===== src/rtl/bram_console_fsm_pkg.sv =====
`default_nettype none
// +----------------------------------------------------------------------+
// | bram_console_pkg                                                     |
// | Shared types and helpers for the BRAM switch/button console.         |
// | Rev 1.0 - initial release                                            |
// +----------------------------------------------------------------------+
package bram_console_pkg;

   // Values double as the state_o LED encoding.
   typedef enum logic [2:0] {
      ADDR_ENTRY = 3'd0,
      CMD        = 3'd1,
      READ_WAIT  = 3'd2,
      SHOW       = 3'd3,
      DATA_ENTRY = 3'd4,
      WRITE      = 3'd5
   } state_t;

   typedef enum logic [2:0] {
      EV_NONE    = 3'd0,
      EV_RESTART = 3'd1,
      EV_ADDR    = 3'd2,
      EV_WRITE   = 3'd3,
      EV_READ    = 3'd4
   } event_t;

   localparam int c_BTN_READ    = 0;
   localparam int c_BTN_WRITE   = 1;
   localparam int c_BTN_ADDR    = 2;
   localparam int c_BTN_RESTART = 3;

   function automatic int chunk_count(input int width, input int chunk);
      return width / chunk;
   endfunction

endpackage
`default_nettype wire


===== src/rtl/bram_console_fsm_if.sv =====
`default_nettype none
// +----------------------------------------------------------------------+
// | bram_console_fsm_if                                                  |
// | Single-port BRAM bus between the console (master) and the RAM.       |
// | Rev 1.0 - initial release                                            |
// +----------------------------------------------------------------------+
interface bram_console_fsm_if #(
   parameter int ADDR_W = 32,
   parameter int DATA_W = 32
);
   logic                  bram_en;
   logic [DATA_W/8-1:0]   bram_we;
   logic [ADDR_W-1:0]     bram_addr;
   logic [DATA_W-1:0]     bram_din;
   logic [DATA_W-1:0]     bram_dout;

   modport master (
      output bram_en, bram_we, bram_addr, bram_din,
      input  bram_dout
   );

   modport slave (
      input  bram_en, bram_we, bram_addr, bram_din,
      output bram_dout
   );
endinterface
`default_nettype wire


===== src/rtl/bram_console_fsm_btn_edge.sv =====
`default_nettype none
// +----------------------------------------------------------------------+
// | btn_edge                                                             |
// | Registers N debounced button levels and pulses on each rising edge.  |
// | Rev 1.0 - initial release                                            |
// +----------------------------------------------------------------------+
module btn_edge #(
   parameter int N = 4
)(
   input  wire logic          clk,
   input  wire logic          reset,
   input  wire logic [N-1:0]  i_level,
   output logic [N-1:0]       o_pulse
);
   logic [N-1:0] r_level;
   logic [N-1:0] r_level_d;

   always_ff @(posedge clk) begin
      if (reset) begin
         r_level   <= '0;
         r_level_d <= '0;
      end else begin
         r_level   <= i_level;
         r_level_d <= r_level;
      end
   end

   assign o_pulse = r_level & ~r_level_d;

endmodule
`default_nettype wire


===== src/rtl/bram_console_fsm.sv =====
`default_nettype none
// +----------------------------------------------------------------------+
// | bram_console_fsm                                                     |
// | Switch/button console: key address/data in SW_W chunks, read or     |
// | write one BRAM word, present entry/read-back on disp_word.           |
// | Option macro: BRAM_CONSOLE_AUTOINC_EN (address +1 after read/write). |
// | Rev 1.0 - initial release                                            |
// +----------------------------------------------------------------------+
module bram_console_fsm
   import bram_console_pkg::*;
#(
   parameter  int SW_W     = 16,
   parameter  int ADDR_W   = 32,
   parameter  int DATA_W   = 32,
   parameter  int READ_LAT = 1,
   localparam int DISP_W   = (ADDR_W > DATA_W) ? ADDR_W : DATA_W
)(
   input  wire logic             clk,
   input  wire logic             reset,
   input  wire logic [SW_W-1:0]  sw,
   input  wire logic             btn_addr,
   input  wire logic             btn_read,
   input  wire logic             btn_write,
   input  wire logic             btn_restart,
   bram_console_fsm_if.master    mem,
   output logic [DISP_W-1:0]     disp_word,
   output logic [2:0]            state_o
);
   localparam int c_A_CHUNKS   = chunk_count(ADDR_W, SW_W);
   localparam int c_D_CHUNKS   = chunk_count(DATA_W, SW_W);
   localparam int c_MAX_CHUNKS = (c_A_CHUNKS > c_D_CHUNKS) ? c_A_CHUNKS : c_D_CHUNKS;
   localparam int c_K_W        = $clog2(c_MAX_CHUNKS + 1);
   localparam logic [c_K_W-1:0] c_A_TOP = c_K_W'(c_A_CHUNKS - 1);
   localparam logic [c_K_W-1:0] c_D_TOP = c_K_W'(c_D_CHUNKS - 1);
   localparam logic [2:0]       c_LAT   = 3'(READ_LAT);

   state_t               r_state;
   logic [c_K_W-1:0]     r_k;
   logic [2:0]           r_cnt;
   logic [ADDR_W-1:0]    r_addr;
   logic [DATA_W-1:0]    r_data;
   logic [DATA_W-1:0]    r_rd;
   logic                 r_en;
   logic [DATA_W/8-1:0]  r_we;

   logic [3:0]           w_pulse;
   event_t               w_ev;
   logic [ADDR_W-1:0]    w_addr_live;
   logic [ADDR_W-1:0]    w_addr_next;
   logic [DATA_W-1:0]    w_data_live;

   btn_edge #(.N(4)) u_btn_edge (
      .clk     (clk),
      .reset   (reset),
      .i_level ({btn_restart, btn_addr, btn_write, btn_read}),
      .o_pulse (w_pulse)
   );

   // One action per cycle; lower-priority simultaneous presses are lost.
   always_comb begin
      w_ev = EV_NONE;
      if (w_pulse[c_BTN_RESTART])    w_ev = EV_RESTART;
      else if (w_pulse[c_BTN_ADDR])  w_ev = EV_ADDR;
      else if (w_pulse[c_BTN_WRITE]) w_ev = EV_WRITE;
      else if (w_pulse[c_BTN_READ])  w_ev = EV_READ;
   end

   always_comb begin
      w_addr_live = r_addr;
      w_addr_live[int'(r_k)*SW_W +: SW_W] = sw;
      w_data_live = r_data;
      w_data_live[int'(r_k)*SW_W +: SW_W] = sw;
   end

`ifdef BRAM_CONSOLE_AUTOINC_EN
   assign w_addr_next = r_addr + ADDR_W'(1);
`else
   assign w_addr_next = r_addr;
`endif

   always_ff @(posedge clk) begin
      if (reset) begin
         r_state <= ADDR_ENTRY;
         r_k     <= c_A_TOP;
         r_cnt   <= '0;
         r_addr  <= '0;
         r_data  <= '0;
         r_rd    <= '0;
         r_en    <= 1'b0;
         r_we    <= '0;
      end else begin
         r_en <= 1'b0;
         r_we <= '0;
         if (w_ev == EV_RESTART) begin
            r_state <= ADDR_ENTRY;
            r_k     <= c_A_TOP;
            r_addr  <= '0;
            r_data  <= '0;
            r_rd    <= '0;
         end else begin
            case (r_state)
               ADDR_ENTRY: begin
                  if (w_ev == EV_ADDR) begin
                     r_addr <= w_addr_live;
                     if (r_k == '0) r_state <= CMD;
                     else           r_k     <= r_k - 1'b1;
                  end
               end
               CMD, SHOW: begin
                  if (w_ev == EV_ADDR && r_state == CMD) begin
                     r_state <= ADDR_ENTRY;
                     r_k     <= c_A_TOP;
                  end else if (w_ev == EV_WRITE) begin
                     r_state <= DATA_ENTRY;
                     r_k     <= c_D_TOP;
                     r_data  <= '0;
                  end else if (w_ev == EV_READ) begin
                     r_state <= READ_WAIT;
                     r_cnt   <= '0;
                     r_en    <= 1'b1;
                  end
               end
               READ_WAIT: begin
                  // r_cnt==0 is the enable cycle; dout is valid READ_LAT cycles on.
                  if (r_cnt == c_LAT) begin
                     r_rd    <= mem.bram_dout;
                     r_addr  <= w_addr_next;
                     r_state <= SHOW;
                  end else begin
                     r_cnt <= r_cnt + 3'd1;
                  end
               end
               DATA_ENTRY: begin
                  if (w_ev == EV_WRITE) begin
                     r_data <= w_data_live;
                     if (r_k == '0) begin
                        r_state <= WRITE;
                        r_en    <= 1'b1;
                        r_we    <= '1;
                     end else begin
                        r_k <= r_k - 1'b1;
                     end
                  end
               end
               WRITE: begin
                  r_rd    <= r_data;
                  r_addr  <= w_addr_next;
                  r_state <= SHOW;
               end
               default: begin
                  r_state <= ADDR_ENTRY;
                  r_k     <= c_A_TOP;
               end
            endcase
         end
      end
   end

   always_comb begin
      disp_word = '0;
      case (r_state)
         ADDR_ENTRY:      disp_word = DISP_W'(w_addr_live);
         CMD, READ_WAIT:  disp_word = DISP_W'(r_addr);
         SHOW:            disp_word = DISP_W'(r_rd);
         DATA_ENTRY:      disp_word = DISP_W'(w_data_live);
         WRITE:           disp_word = DISP_W'(r_data);
         default:         disp_word = '0;
      endcase
   end

   assign state_o       = r_state;
   assign mem.bram_en   = r_en;
   assign mem.bram_we   = r_we;
   assign mem.bram_addr = r_addr;
   assign mem.bram_din  = r_data;

endmodule
`default_nettype wire


===== src/flat_wrapper.sv =====
// flat-port wrapper written by rule: the top's interface ports become plain ports
module bram_console_fsm_flat import bram_console_pkg::*;
#(
   parameter  int SW_W     = 16,
   parameter  int ADDR_W   = 32,
   parameter  int DATA_W   = 32,
   parameter  int READ_LAT = 1,
   localparam int DISP_W   = (ADDR_W > DATA_W) ? ADDR_W : DATA_W
)
  (clk, reset, sw, btn_addr, btn_read, btn_write, btn_restart, disp_word, state_o, mem_bram_en, mem_bram_we, mem_bram_addr, mem_bram_din, mem_bram_dout);
  bram_console_fsm_if #(.ADDR_W(ADDR_W), .DATA_W(DATA_W)) mem_i ();
  input  wire logic clk;
  input  wire logic reset;
  input  wire logic [SW_W-1:0] sw;
  input  wire logic btn_addr;
  input  wire logic btn_read;
  input  wire logic btn_write;
  input  wire logic btn_restart;
  output logic [DISP_W-1:0] disp_word;
  output logic [2:0] state_o;
  output wire logic [$bits(mem_i.bram_en)-1:0] mem_bram_en;
  output wire logic [$bits(mem_i.bram_we)-1:0] mem_bram_we;
  output wire logic [$bits(mem_i.bram_addr)-1:0] mem_bram_addr;
  output wire logic [$bits(mem_i.bram_din)-1:0] mem_bram_din;
  input wire logic [$bits(mem_i.bram_dout)-1:0] mem_bram_dout;
  assign mem_bram_en = mem_i.bram_en;
  assign mem_bram_we = mem_i.bram_we;
  assign mem_bram_addr = mem_i.bram_addr;
  assign mem_bram_din = mem_i.bram_din;
  assign mem_i.bram_dout = mem_bram_dout;
  bram_console_fsm #(.SW_W(SW_W), .ADDR_W(ADDR_W), .DATA_W(DATA_W), .READ_LAT(READ_LAT)) u_core (.clk(clk), .reset(reset), .sw(sw), .btn_addr(btn_addr), .btn_read(btn_read), .btn_write(btn_write), .btn_restart(btn_restart), .mem(mem_i), .disp_word(disp_word), .state_o(state_o));
endmodule

===== config.mk =====
export PLATFORM = ihp-sg13g2
export DESIGN_NAME = bram_console_fsm_flat
export DESIGN_NICKNAME = d
export VERILOG_FILES = /design/src/rtl/bram_console_fsm_pkg.sv /design/src/rtl/bram_console_fsm_if.sv /design/src/rtl/bram_console_fsm_btn_edge.sv /design/src/rtl/bram_console_fsm.sv /design/src/flat_wrapper.sv
export SDC_FILE = /design/constraint.sdc
export NUM_CORES = 1
export LEC_CHECK = 0
export BUFFER_PORTS_ARGS = -buffer_cell sg13g2_buf_2
export CORE_MARGIN = 35
export CORE_UTILIZATION = 50
export CTS_CLUSTER_DIAMETER = 50
export DETAILED_ROUTE_END_ITERATION = 10
export PLACE_DENSITY = 0.78
export REMOVE_ABC_BUFFERS = 1
export SLEW_MARGIN = 20
export SYNTH_ARGS = -nofsm -noshare
export SYNTH_HDL_FRONTEND = slang
export SYNTH_HIERARCHICAL = 1
export SYNTH_SLANG_ARGS = --single-unit

===== constraint.sdc =====
create_clock -name clk -period 1.1 [get_ports clk]
set_input_delay 0.165 -clock clk [delete_from_list [all_inputs] [get_ports clk]]
set_output_delay 0.165 -clock clk [all_outputs]
set_load 0.02 [all_outputs]

Yosys cells after proc, flatten, opt, wreduce, memory -nomap -nowiden
Index checks and enable logic that the tools add are counted.

Register bits after elaboration: 117. Output and inout port bits: 104. Input bits: 54.

Bitwise operators: 6. Multiplexer cells: 40. Equal/unequal tests: 22. Shift-type cells: 2. Add/sub/neg operators: 3. Reductions and logical operators: 17.

Operator list (number): 32-bit one-hot mux with 5 select lines (1); 32-bit 2-to-1 mux (4); 32-bit one-hot mux with 2 select lines (2); 32-bit bitwise mux (2); 3-bit 2-to-1 mux (16); 6-bit negation with 33-bit output (1); 16-bit by 33-bit variable shift with 32-bit output (first input constant) (1); 16-bit by 33-bit indexed part select with 32-bit output (1); 3-bit one-hot mux with 5 select lines (1); 2-bit by 1-bit inequality test with 1-bit output (second input constant) (7); 3-bit by 2-bit == test with 1-bit output (second input constant) (4); 6-bit AND reduction (2); 2-bit 2-to-1 mux (5); 3-bit by 1-bit == test with 1-bit output (second input constant) (3); 3-bit == test (second input constant) (3); 2-bit one-hot mux with 4 select lines (1); 4-bit AND reduction (2); 2-bit OR reduction (4); 2-bit inequality test (second input constant) (3); 3-bit one-hot mux with 2 select lines (1); 2-bit nonzero test (3); 1-bit 2-to-1 mux (5); 4-bit bitwise AND (1); 4-bit 2-to-1 mux (1); 12 further kinds (16).

Longest topological paths before layout
Gate-level depths: netlist (run 1).

Depth after elaboration: 11. Mapped depth: 8. Gate-level depth less buffers: 5.

Hierarchy
Netlist (run 1), hierarchy kept.

Modules (own cells, without submodules): bram_console_fsm (area each 11585.5 µm², instances 1, cells an instance 771); btn_edge (area each 508.0 µm², instances 1, cells an instance 21).

Least setup slack after synthesis (run 1)
No wires, ideal clock.

Kind: register -> output. Start: register u_core.r_state[0] (netlist: u_core/state_o[0]). End: output port disp_word[10]. Data arrival time: 1.001 ns. Setup slack: -0.066 ns. Required time: 0.935 ns. Stages on the path, launching flop included: 8. Path through: dfrbpq_1 buf_8 nor2b_2 and2_1 buf_2 buf_2 a22oi_1 nand3_1.

Cells in the longest elaborated chain, start to end: 3. Elaborated cells on any way between the ends: 8. Classes of those cells: eq/ne (5); mux (1); reduce/logical (2).

Ends and longest elaborated chain: from (decl) (line bram_console_fsm.sv:37) `state_t r_state;`; from (signal assigned) (line bram_console_fsm.sv:83) `r_state <= ADDR_ENTRY;`; from (signal assigned) (line bram_console_fsm.sv:95) `r_state <= ADDR_ENTRY;`; from (signal assigned) (line bram_console_fsm.sv:105) `if (r_k == '0) r_state <= CMD;`; 3-bit by 2-bit == test with 1-bit output / 3-bit by 1-bit == test with 1-bit output (equally long branches) (line bram_console_fsm.sv:161) `case (r_state)`; 2-bit OR reduction (line bram_console_fsm.sv:161); 32-bit one-hot mux with 5 select lines * (line bram_console_fsm.sv:161); to (decl) (line flat_wrapper.sv:19) `output logic [DISP_W-1:0] disp_word;`.

Every way passes the cells marked *; elsewhere a longest branch is shown, timed or not.

Worst setup path in the final report (run 1)
Start: register u_core.r_state[0] (netlist: u_core/state_o[0]). End: output port disp_word[26].

Same word-level chain as after synthesis.

==> metrics.cfg, run 1 <==
[status]
outcome = finished, violations left
violations = fanout limit, setup timing

[timing]
final-setup-viol-count = 135
final_max_slew_viol_count = 0
skew_ns = 0.0206
fin_ws_ns = -0.536
layout_worst_path_cycle_share_pct = 149
drv_fanout = 1
final.min_clock_period_ns = 1.64
tightest_slew_ns = 0.247
rsz0062_at_grt = true
tns_ns = -38.41
slew_headroom_pct = 90.2
fmax_ghz = 0.611
timing.final.hold_violations = 0

[route]
wl_metal3_mm = 18.3
via_per_inst = 6.44
drtIter0Drc = 802
wl_metal2_mm = 21.5
drtPass1Iterations = 5
routed-wl-metal4_mm = 5.44
vias = 8242
routed_wirelength_mm = 45.3
wl_per_cell_um = 35.4
ant_nets = 0
drc = 0

[clocking]
cts_tree = built
htreeDepth = 5
clock_latency_ns = 0.38
cts_sinks = 114
cts_inserted_buffers = 49
cts-root-buf = buf_8
clockBufferDepth = 3
clk_pin_slew_ns = 0.03

[global_routing]
gr-total-overflow = 0
antenna_found_initial = 0
grt_pass1_wl_mm = 59.0
grt_usage_pct = 10.2
grt_pass1_vias = 7334
grt_max_degree = 17

[layout]
layout.nets = 1321
fin_area_um2 = 19000
diodes = 0
area_growth_pct = 57.2
fillerInstances = 775
final_layout_size_suffix_gt1_share_pct = 37.7
post-route-util_pct = 81.1

[logic_synthesis]
syn_inst = 792
synthSimpleGateAreaFrac_pct = 20.9
synth_mux_area_share_pct = 7.35
ys_top_cells_by_count = nand2_1, dfrbpq_1, o21ai_1, a21oi_1, inv_1
syn_area_um2 = 12100
yosysUniqueCellTypes = 33
synthFlopType = dfrbpq_1
yosysSeqAreaShare_pct = 46.2
synth-xor-area-share_pct = 0
synth-seq-cells = 114
synth_comb_area_leader = simple AND/OR/NAND/NOR gates
yosysTopAreaCellShare_pct = 46.2
synthTopCellsByArea = dfrbpq_1, nand2_1, mux2_1, o21ai_1, a21oi_1
synth_most_common_cell = nand2_1
synth_compound_area_share_pct = 15.2
yosys.area.top_type = dfrbpq_1
avgSynthCellArea_um2 = 15.3
yosys_warnings = 5

[worst_setup_path]
path_class = reg -> out
worstSetupStartpointType = flop
endpoint_kind = primary output
cp.arrival_ns = 1.47
crit_required_ns = 0.94
worst-path-max-fanout = 6

[floorplan]
die_h_um = 226
die_area_um2 = 50900
n_tap_cell = 0
start_util_pct = 51.6
die_w_um = 226
num_rows = 40
io_pins = 158
core_area_um2 = 23400

[job]
drv_cap = 0

[placed_design]
io_buffers = 157
detailed_place.area_um2 = 15400
dp_hpwl_mm = 27.4
gp_congestion = 0.538

[power_and_ir_drop]
power_uw = 13100
peakVddDrop_v = 0.0158
powerDensity_nw_per_um2 = 688
leakage_uw = 0.495

[worst_hold_path]
min_path_type = in -> reg

cell usage in the layout, fill, tap and decap left out, types with 6 or more instances in the layout:
cell type        n
a21oi_1         40
a21oi_2         39
a22oi_1         32
buf_1           81
buf_16          29
buf_2          196
buf_4           14
buf_8          101
dfrbpq_1       107
dfrbpq_2         7
dlygate4sd3_1    8
inv_1           83
mux2_1          49
nand2_1        100
nand2_2         65
nand2b_1         8
nand3_1         55
nand4_1          6
nor2_1           6
nor2_2           9
nor2b_1         14
o21ai_1         76
tiehi          114
registers in the layout (all words and copies together), names as in the netlist:
signal	cells
u_core/mem.bram_addr	32
u_core/mem.bram_din	32
u_core/mem.bram_en	1
u_core/mem.bram_we	1
u_core/r_cnt	3
u_core/r_k	2
u_core/r_rd	32
u_core/state_o	3
u_core/u_btn_edge/r_level	4
u_core/u_btn_edge/r_level_d	4
worst paths after layout:
kind,from,end,slack [ns],cells past startpoint
worst max register to register,u_core/state_o[1],u_core/r_rd[17],-0.39,11
worst min register to register,u_core/u_btn_edge/r_level[0],u_core/u_btn_edge/r_level_d[0],0.27,1
worst max-delay path,u_core/state_o[0],disp_word[26],-0.54,7
worst min-delay path,sw[7],u_core/mem.bram_addr[23],0.008,3
metal layers:
layer	share of wire (%)	vias to the layer above	GRT usage [%]
Metal2	47	3912	26.5
Metal4	12	18	0.192
Metal1	-	3610	-
Metal5	0.14	-	0
Metal3	40	702	15.3
area by class of cell:
cell class / count / area, um2 / area share (%)
clock buffer: 49 / 1500 / 7.91
multi-input combinational: 538 / 5730 / 30.1
inverter: 70 / 383 / 2.01
tie: 114 / 827 / 4.35
clock inverter: 14 / 76.2 / 0.401
sequential: 114 / 5600 / 29.4
timing repair buffer: 380 / 4890 / 25.7
power by group:
part / total, uW / switching, uW / internal, uW
logic: 1190 / 660 / 534
clock network: 6200 / 1850 / 4350
registers: 5700 / 26.2 / 5670
metrics by stage:
stage / worst slack (ns) / cells / hold WS, ns
floorplan: -1.08 / 836 / 0.218
global placement: -0.134 / 1157 / 0.263
detailed placement: -0.152 / 1157 / 0.264
CTS: -0.409 / 1254 / 0.000468
global route: -0.600 / 1279 / -0.0224
finish: -0.536 / 1279 / 0.00822
cell families (layout without fill, tap and decap cells):
logic type | Yosys count | count (layout)
AO/OA/AOI/OAI | 192 | 192
buffers and inverters | 138 | 513
flip-flops | 114 | 114
multiplexers | 49 | 49
other | 2 | 114
AND/OR/NAND/NOR | 297 | 297
timing repair:
action                                  4_1_cts  5_1_grt
endpoints found under the setup margin      133      140
setup buffers                                32       31
gates cloned                                  0        0
endpoints found under the hold margin         7        1
pin swaps                                   109       50
hold buffers                                  7        1
gates resized for setup                     139       96
worst max-delay path: stages (launching register included):
cell and delay [ns]:
dfrbpq_2 0.22, buf_2 0.09, nor2_2 0.12, buf_1 0.12, a21oi_2 0.13, and2_1 0.14, or3_1 0.17, buf_4 0.10
(Power assumes the default switching activity.)
==> inputs of run 2 (changes only) <==
--- a/config.mk
+++ b/config.mk
@@ -8,9 +8,10 @@
 export BUFFER_PORTS_ARGS = -buffer_cell sg13g2_buf_2
 export CORE_MARGIN = 35
 export CORE_UTILIZATION = 50
-export CTS_CLUSTER_DIAMETER = 50
+export CTS_CLUSTER_DIAMETER = 30
 export DETAILED_ROUTE_END_ITERATION = 10
-export PLACE_DENSITY = 0.78
+export PLACE_DENSITY = 0.86
+export RECOVER_POWER = 50
 export REMOVE_ABC_BUFFERS = 1
 export SLEW_MARGIN = 20
 export SYNTH_ARGS = -nofsm -noshare
==> metrics.cfg, run 2 (same netlist as run 1, synthesis figures left out) <==
[status]
violations = fanout limit, setup timing
outcome = finished, violations left

[layout]
diodes = 0
layout_common_cells = buf_2, nand2_1, buf_8
layout_commonest_cell = buf_2
finalNonFillerCells = 1270
final_layout_size_suffix_gt1_share_pct = 35.9
fillerInstances = 686
fin_area_um2 = 19300
layout.nets = 1312
area_growth_pct = 59.4

[clocking]
cts-root-buf = buf_8
clk_pin_slew_ns = 0.03
cts_sinks = 114
cts_tree = built
cts_inserted_buffers = 49
clockBufferDepth = 3
htreeDepth = 5
clock_latency_ns = 0.38

[global_routing]
antenna_found_initial = 0
grt_usage_pct = 11.7
gr-total-overflow = 0
grt_pass1_vias = 7905
grt_max_degree = 17
grt_pass1_wl_mm = 66.2

[worst_setup_path]
crit_required_ns = 0.94
worst-path-max-fanout = 5
endpoint_kind = primary output
r2r_slack_ns = -0.36
path_class = reg -> out
worstSetupStartpointType = flop
cp.arrival_ns = 1.49

[timing]
rsz0062_at_grt = true
final.min_clock_period_ns = 1.65
skew_ns = 0.0147
layout_worst_path_cycle_share_pct = 150
fmax_ghz = 0.606
drv_fanout = 1
fin_ws_ns = -0.551
final_max_slew_viol_count = 0
timing.final.hold_violations = 0
final-setup-viol-count = 139
tightest_slew_ns = 0.224
slew_headroom_pct = 91.1

[floorplan]
io_pins = 158
n_tap_cell = 0
num_rows = 40
die_h_um = 226
die_area_um2 = 50900
start_util_pct = 51.6
die_w_um = 226
core_area_um2 = 23400

[route]
ant_nets = 0
via_per_inst = 6.99
wl_metal3_mm = 19.7
routed_wirelength_mm = 51.8
drtPass1Iterations = 6
drc = 0
vias = 8877
drtIter0Drc = 1163
routed-wl-metal4_mm = 10.2
wl_metal2_mm = 21.7
wl_per_cell_um = 40.8

[placed_design]
dp_hpwl_mm = 28.1
detailed_place.area_um2 = 15500
dp.cells = 1142
io_buffers = 157
gp_congestion = 0.536

[power_and_ir_drop]
leakage_uw = 0.504
peakVddDrop_v = 0.0262
powerDensity_nw_per_um2 = 681

[job]
drv_cap = 0

[worst_hold_path]
min_path_type = in -> reg

==> run 2: changes by cell type in the layout (fill, tap and decap cells not counted), moves of 6 or more <==
cell,delta
a21oi_1,+7
nand2_1,+20
buf_1,-13
a21oi_2,-7
buf_2,-17
buf_16,+6
buf_8,+14
nand2_2,-20
==> run 2: worst max-delay path, cell delays in order (launching register included) <==
cell	delay, ns
dfrbpq_2	0.21
buf_2	0.10
a21o_1	0.18
nor2_2	0.21
buf_8	0.15
nand2_1	0.09
nand3_1	0.06
buf_2	0.12
==> run 2: cell type report <==
type | instances | area [um2] | share of cell area, %
multi-input cells | 538 | 5620 | 29.2
clock inverters | 14 | 76.2 | 0.395
flip-flops and latches | 114 | 5590 | 29.0
inverters | 70 | 390 | 2.02
tie cells | 114 | 827 | 4.29
repair buffers | 371 | 5270 | 27.3
clock buffers | 49 | 1500 | 7.80
==> run 2: per-layer routing <==
layer   vias to the layer above  global-route usage (%)  part of all wire [%]
Metal5                        -                       0                  0.46
Metal4                       36                    2.46                    20
Metal3                     1125                    16.2                    38
Metal2                     4126                    30.0                    42
Metal1                     3590                       -                     -
==> run 2: worst paths after layout <==
kind                                              startpoint                        endpoint  depth (start not counted)
worst max-delay path                       u_core/state_o[0]                    disp_word[2]                          7
worst min register to register  u_core/u_btn_edge/r_level[3]  u_core/u_btn_edge/r_level_d[3]                          1
worst max register to register             u_core/state_o[1]                 u_core/r_rd[17]                         10
worst min-delay path                                   sw[3]         u_core/mem.bram_addr[3]                          3
==> run 2: what timing repair did <==
action,CTS,global route
setup buffers,33,29
gates resized for setup,137,105
setup endpoints to repair,135,141
pin swaps,51,72
endpoints found under the hold margin,12,2
hold buffers,10,2
cloned,0,0
==> run 2: metrics by stage <==
stage	hold WS [ns]	setup TNS [ns]	util (%)	worst slack [ns]	total power, uW
detailed placement	0.262	-7.13	66.1	-0.144	6570
global route	-0.0127	-42.75	82.3	-0.582	13400
finish	0.0328	-39.82	82.3	-0.551	13100
CTS	0.00172	-18.41	78.2	-0.412	12800
global placement	0.258	-4.95	66.1	-0.144	6550
floorplan	0.218	-95.59	-	-1.08	6100
==> run 2: power by group <==
| group | internal, uW | switching, uW | total (uW) |
|---|---|---|---|
| clock network | 4350 | 1900 | 6250 |
| logic | 501 | 685 | 1190 |
| registers | 5670 | 25.9 | 5690 |
| total | 10500 | 2620 | 13100 |
==> inputs of run 3 (changes only) <==
--- a/config.mk
+++ b/config.mk
@@ -10,6 +10,7 @@
 export CORE_UTILIZATION = 50
 export CTS_CLUSTER_DIAMETER = 30
 export DETAILED_ROUTE_END_ITERATION = 10
+export HOLD_SLACK_MARGIN = 0.15
 export PLACE_DENSITY = 0.86
 export RECOVER_POWER = 50
 export REMOVE_ABC_BUFFERS = 1
==> metrics.cfg, run 3 (same netlist as run 1, synthesis figures left out) <==
[status]
outcome = finished, violations left
violations = fanout limit, setup timing

[timing]
fin_ws_ns = -0.577
final.min_clock_period_ns = 1.68
tightest_slew_ns = 0.276
layout_worst_path_cycle_share_pct = 152
timing.final.hold_violations = 0
slew_headroom_pct = 89.0
skew_ns = 0.0114
final-setup-viol-count = 139
drv_fanout = 1
whs_ns = 0.296
fmax_ghz = 0.596
rsz0062_at_grt = true
final_max_slew_viol_count = 0

[power_and_ir_drop]
p_switching_uw = 2830
peakVddDrop_v = 0.0119
powerDensity_nw_per_um2 = 664
seqPwrFrac_pct = 42.3
internal_power_uw = 10600
power_uw = 13500
leakage_uw = 0.465
combPwrFrac_pct = 10.3
pwr-share-clk_pct = 47.4
power_switching_share_pct = 21.0

[global_routing]
grt_usage_pct = 12.3
gr-total-overflow = 0
grt_pass1_vias = 8247
antenna_found_initial = 0
grt_pass1_wl_mm = 69.5
grt_max_degree = 17

[floorplan]
start_util_pct = 51.6
io_pins = 158
num_rows = 40
die_w_um = 226
core_area_um2 = 23400
die_area_um2 = 50900
die_h_um = 226
n_tap_cell = 0

[layout]
area_growth_pct = 67.8
seq_area_um2 = 5600
finalNonFillerCells = 1320
diodes = 0
multi_input_area_um2 = 5870
layout.nets = 1362
layout_commonest_cell = buf_2
fillerInstances = 604
final_layout_size_suffix_gt1_share_pct = 36.5
layout_common_cells = buf_2, tiehi, dfrbpq_1

[placed_design]
gp_congestion = 0.536
io_buffers = 157
dp.cells = 1142
place_ws_ns = -0.144
dp_hpwl_mm = 28.1

[route]
vias = 9434
wl_metal3_mm = 21.4
drtIter0Drc = 1305
wl_metal2_mm = 23.5
drc = 0
via_per_inst = 7.15
routed-wl-metal4_mm = 12.7
routed_wirelength_mm = 58.1
ant_nets = 0
drtPass1Iterations = 7
wl_per_cell_um = 44.0

[worst_setup_path]
path_cells = buf_8 -> nor2_2 -> buf_2 -> a21oi_2 -> buf_8 -> nand2_2 -> nand3_1 -> buf_2
worst-path-max-fanout = 7
slowest_delay_ns = 0.22
worstSetupStartpointType = flop
cp.arrival_ns = 1.51
path_class = reg -> out
endpoint_kind = primary output
crit_slowest_cell = dfrbpq_2
crit_required_ns = 0.94

[clocking]
cts_sinks = 114
clk_pin_slew_ns = 0.03
cts_inserted_buffers = 49
htreeDepth = 5
cts_tree = built
clock_latency_ns = 0.38
clockBufferDepth = 3
cts-root-buf = buf_8

[worst_hold_path]
min_path_type = reg -> reg

[job]
drv_cap = 0

-- run 3: cell count changes in the layout (fill, tap and decap cells not counted), sizes merged --
cell,previous run,this run
dlygate4sd3,12,57
buf,408,413
-- run 3: routing by layer --
layer / GRT usage [%] / up-vias / part of all wire [%]
Metal4: 2.92 / 104 / 22
Metal3: 17.1 / 1251 / 37
Metal1: - / 3682 / -
Metal2: 31.0 / 4397 / 40
Metal5: 0.0135 / - / 0.91
-- run 3: layout make-up --
cell class	instances	area share, %
Clock inverter	14	0.375
Timing Repair Buffer	421	29.8
Tie cell	114	4.08
Clock buffer	49	7.41
Sequential cell	114	27.6
Multi-Input combinational cell	538	28.9
Inverter	70	1.90
-- run 3: what timing repair did --
action | in CTS | in global routing
setup buffers | 33 | 32
hold endpoints to repair | 103 | 0
pin swaps | 51 | 119
hold buffers | 57 | 0
resized for setup | 137 | 157
endpoints found under the setup margin | 135 | 141
-- run 3: stage by stage --
stage	cell area (um2)	setup TNS [ns]	utilization, %
final	20300	-43.89	86.6
after global routing	20300	-47.91	86.6
after CTS	19100	-18.45	81.5
after detailed placement	15500	-7.13	66.1
after global placement	15500	-4.95	66.1
after floorplan	12100	-95.59	-
-- run 3: worst paths after layout --
path	start	endpoint	slack (ns)	cells after the start
hold reg to reg	u_core/u_btn_edge/r_level[0]	u_core/u_btn_edge/r_level_d[0]	0.30	1
hold / removal	u_core/u_btn_edge/r_level[0]	u_core/u_btn_edge/r_level_d[0]	0.30	1
setup / recovery	u_core/state_o[1]	disp_word[24]	-0.58	8
setup reg to reg	u_core/state_o[1]	u_core/r_rd[6]	-0.39	10
-- run 3: critical path, delay by kind of cell (launching register included) --
| kind | cells | cell delay, ns |
|---|---|---|
| buf+inv | 4 | 0.51 |
| simple gates | 3 | 0.29 |
| flops | 1 | 0.22 |
| compound gates | 1 | 0.11 |
-- run 3: power by group through the flow --
stage          combinational [uW]  clock (uW)  sequential (uW)
2_1_floorplan                 357           0             5740
5_1_grt                      1430        6540             5690
3_5_place_dp                  840           0             5730
4_1_cts                      1090        6090             5690
3_3_place_gp                  824           0             5730
6_report                     1390        6390             5700
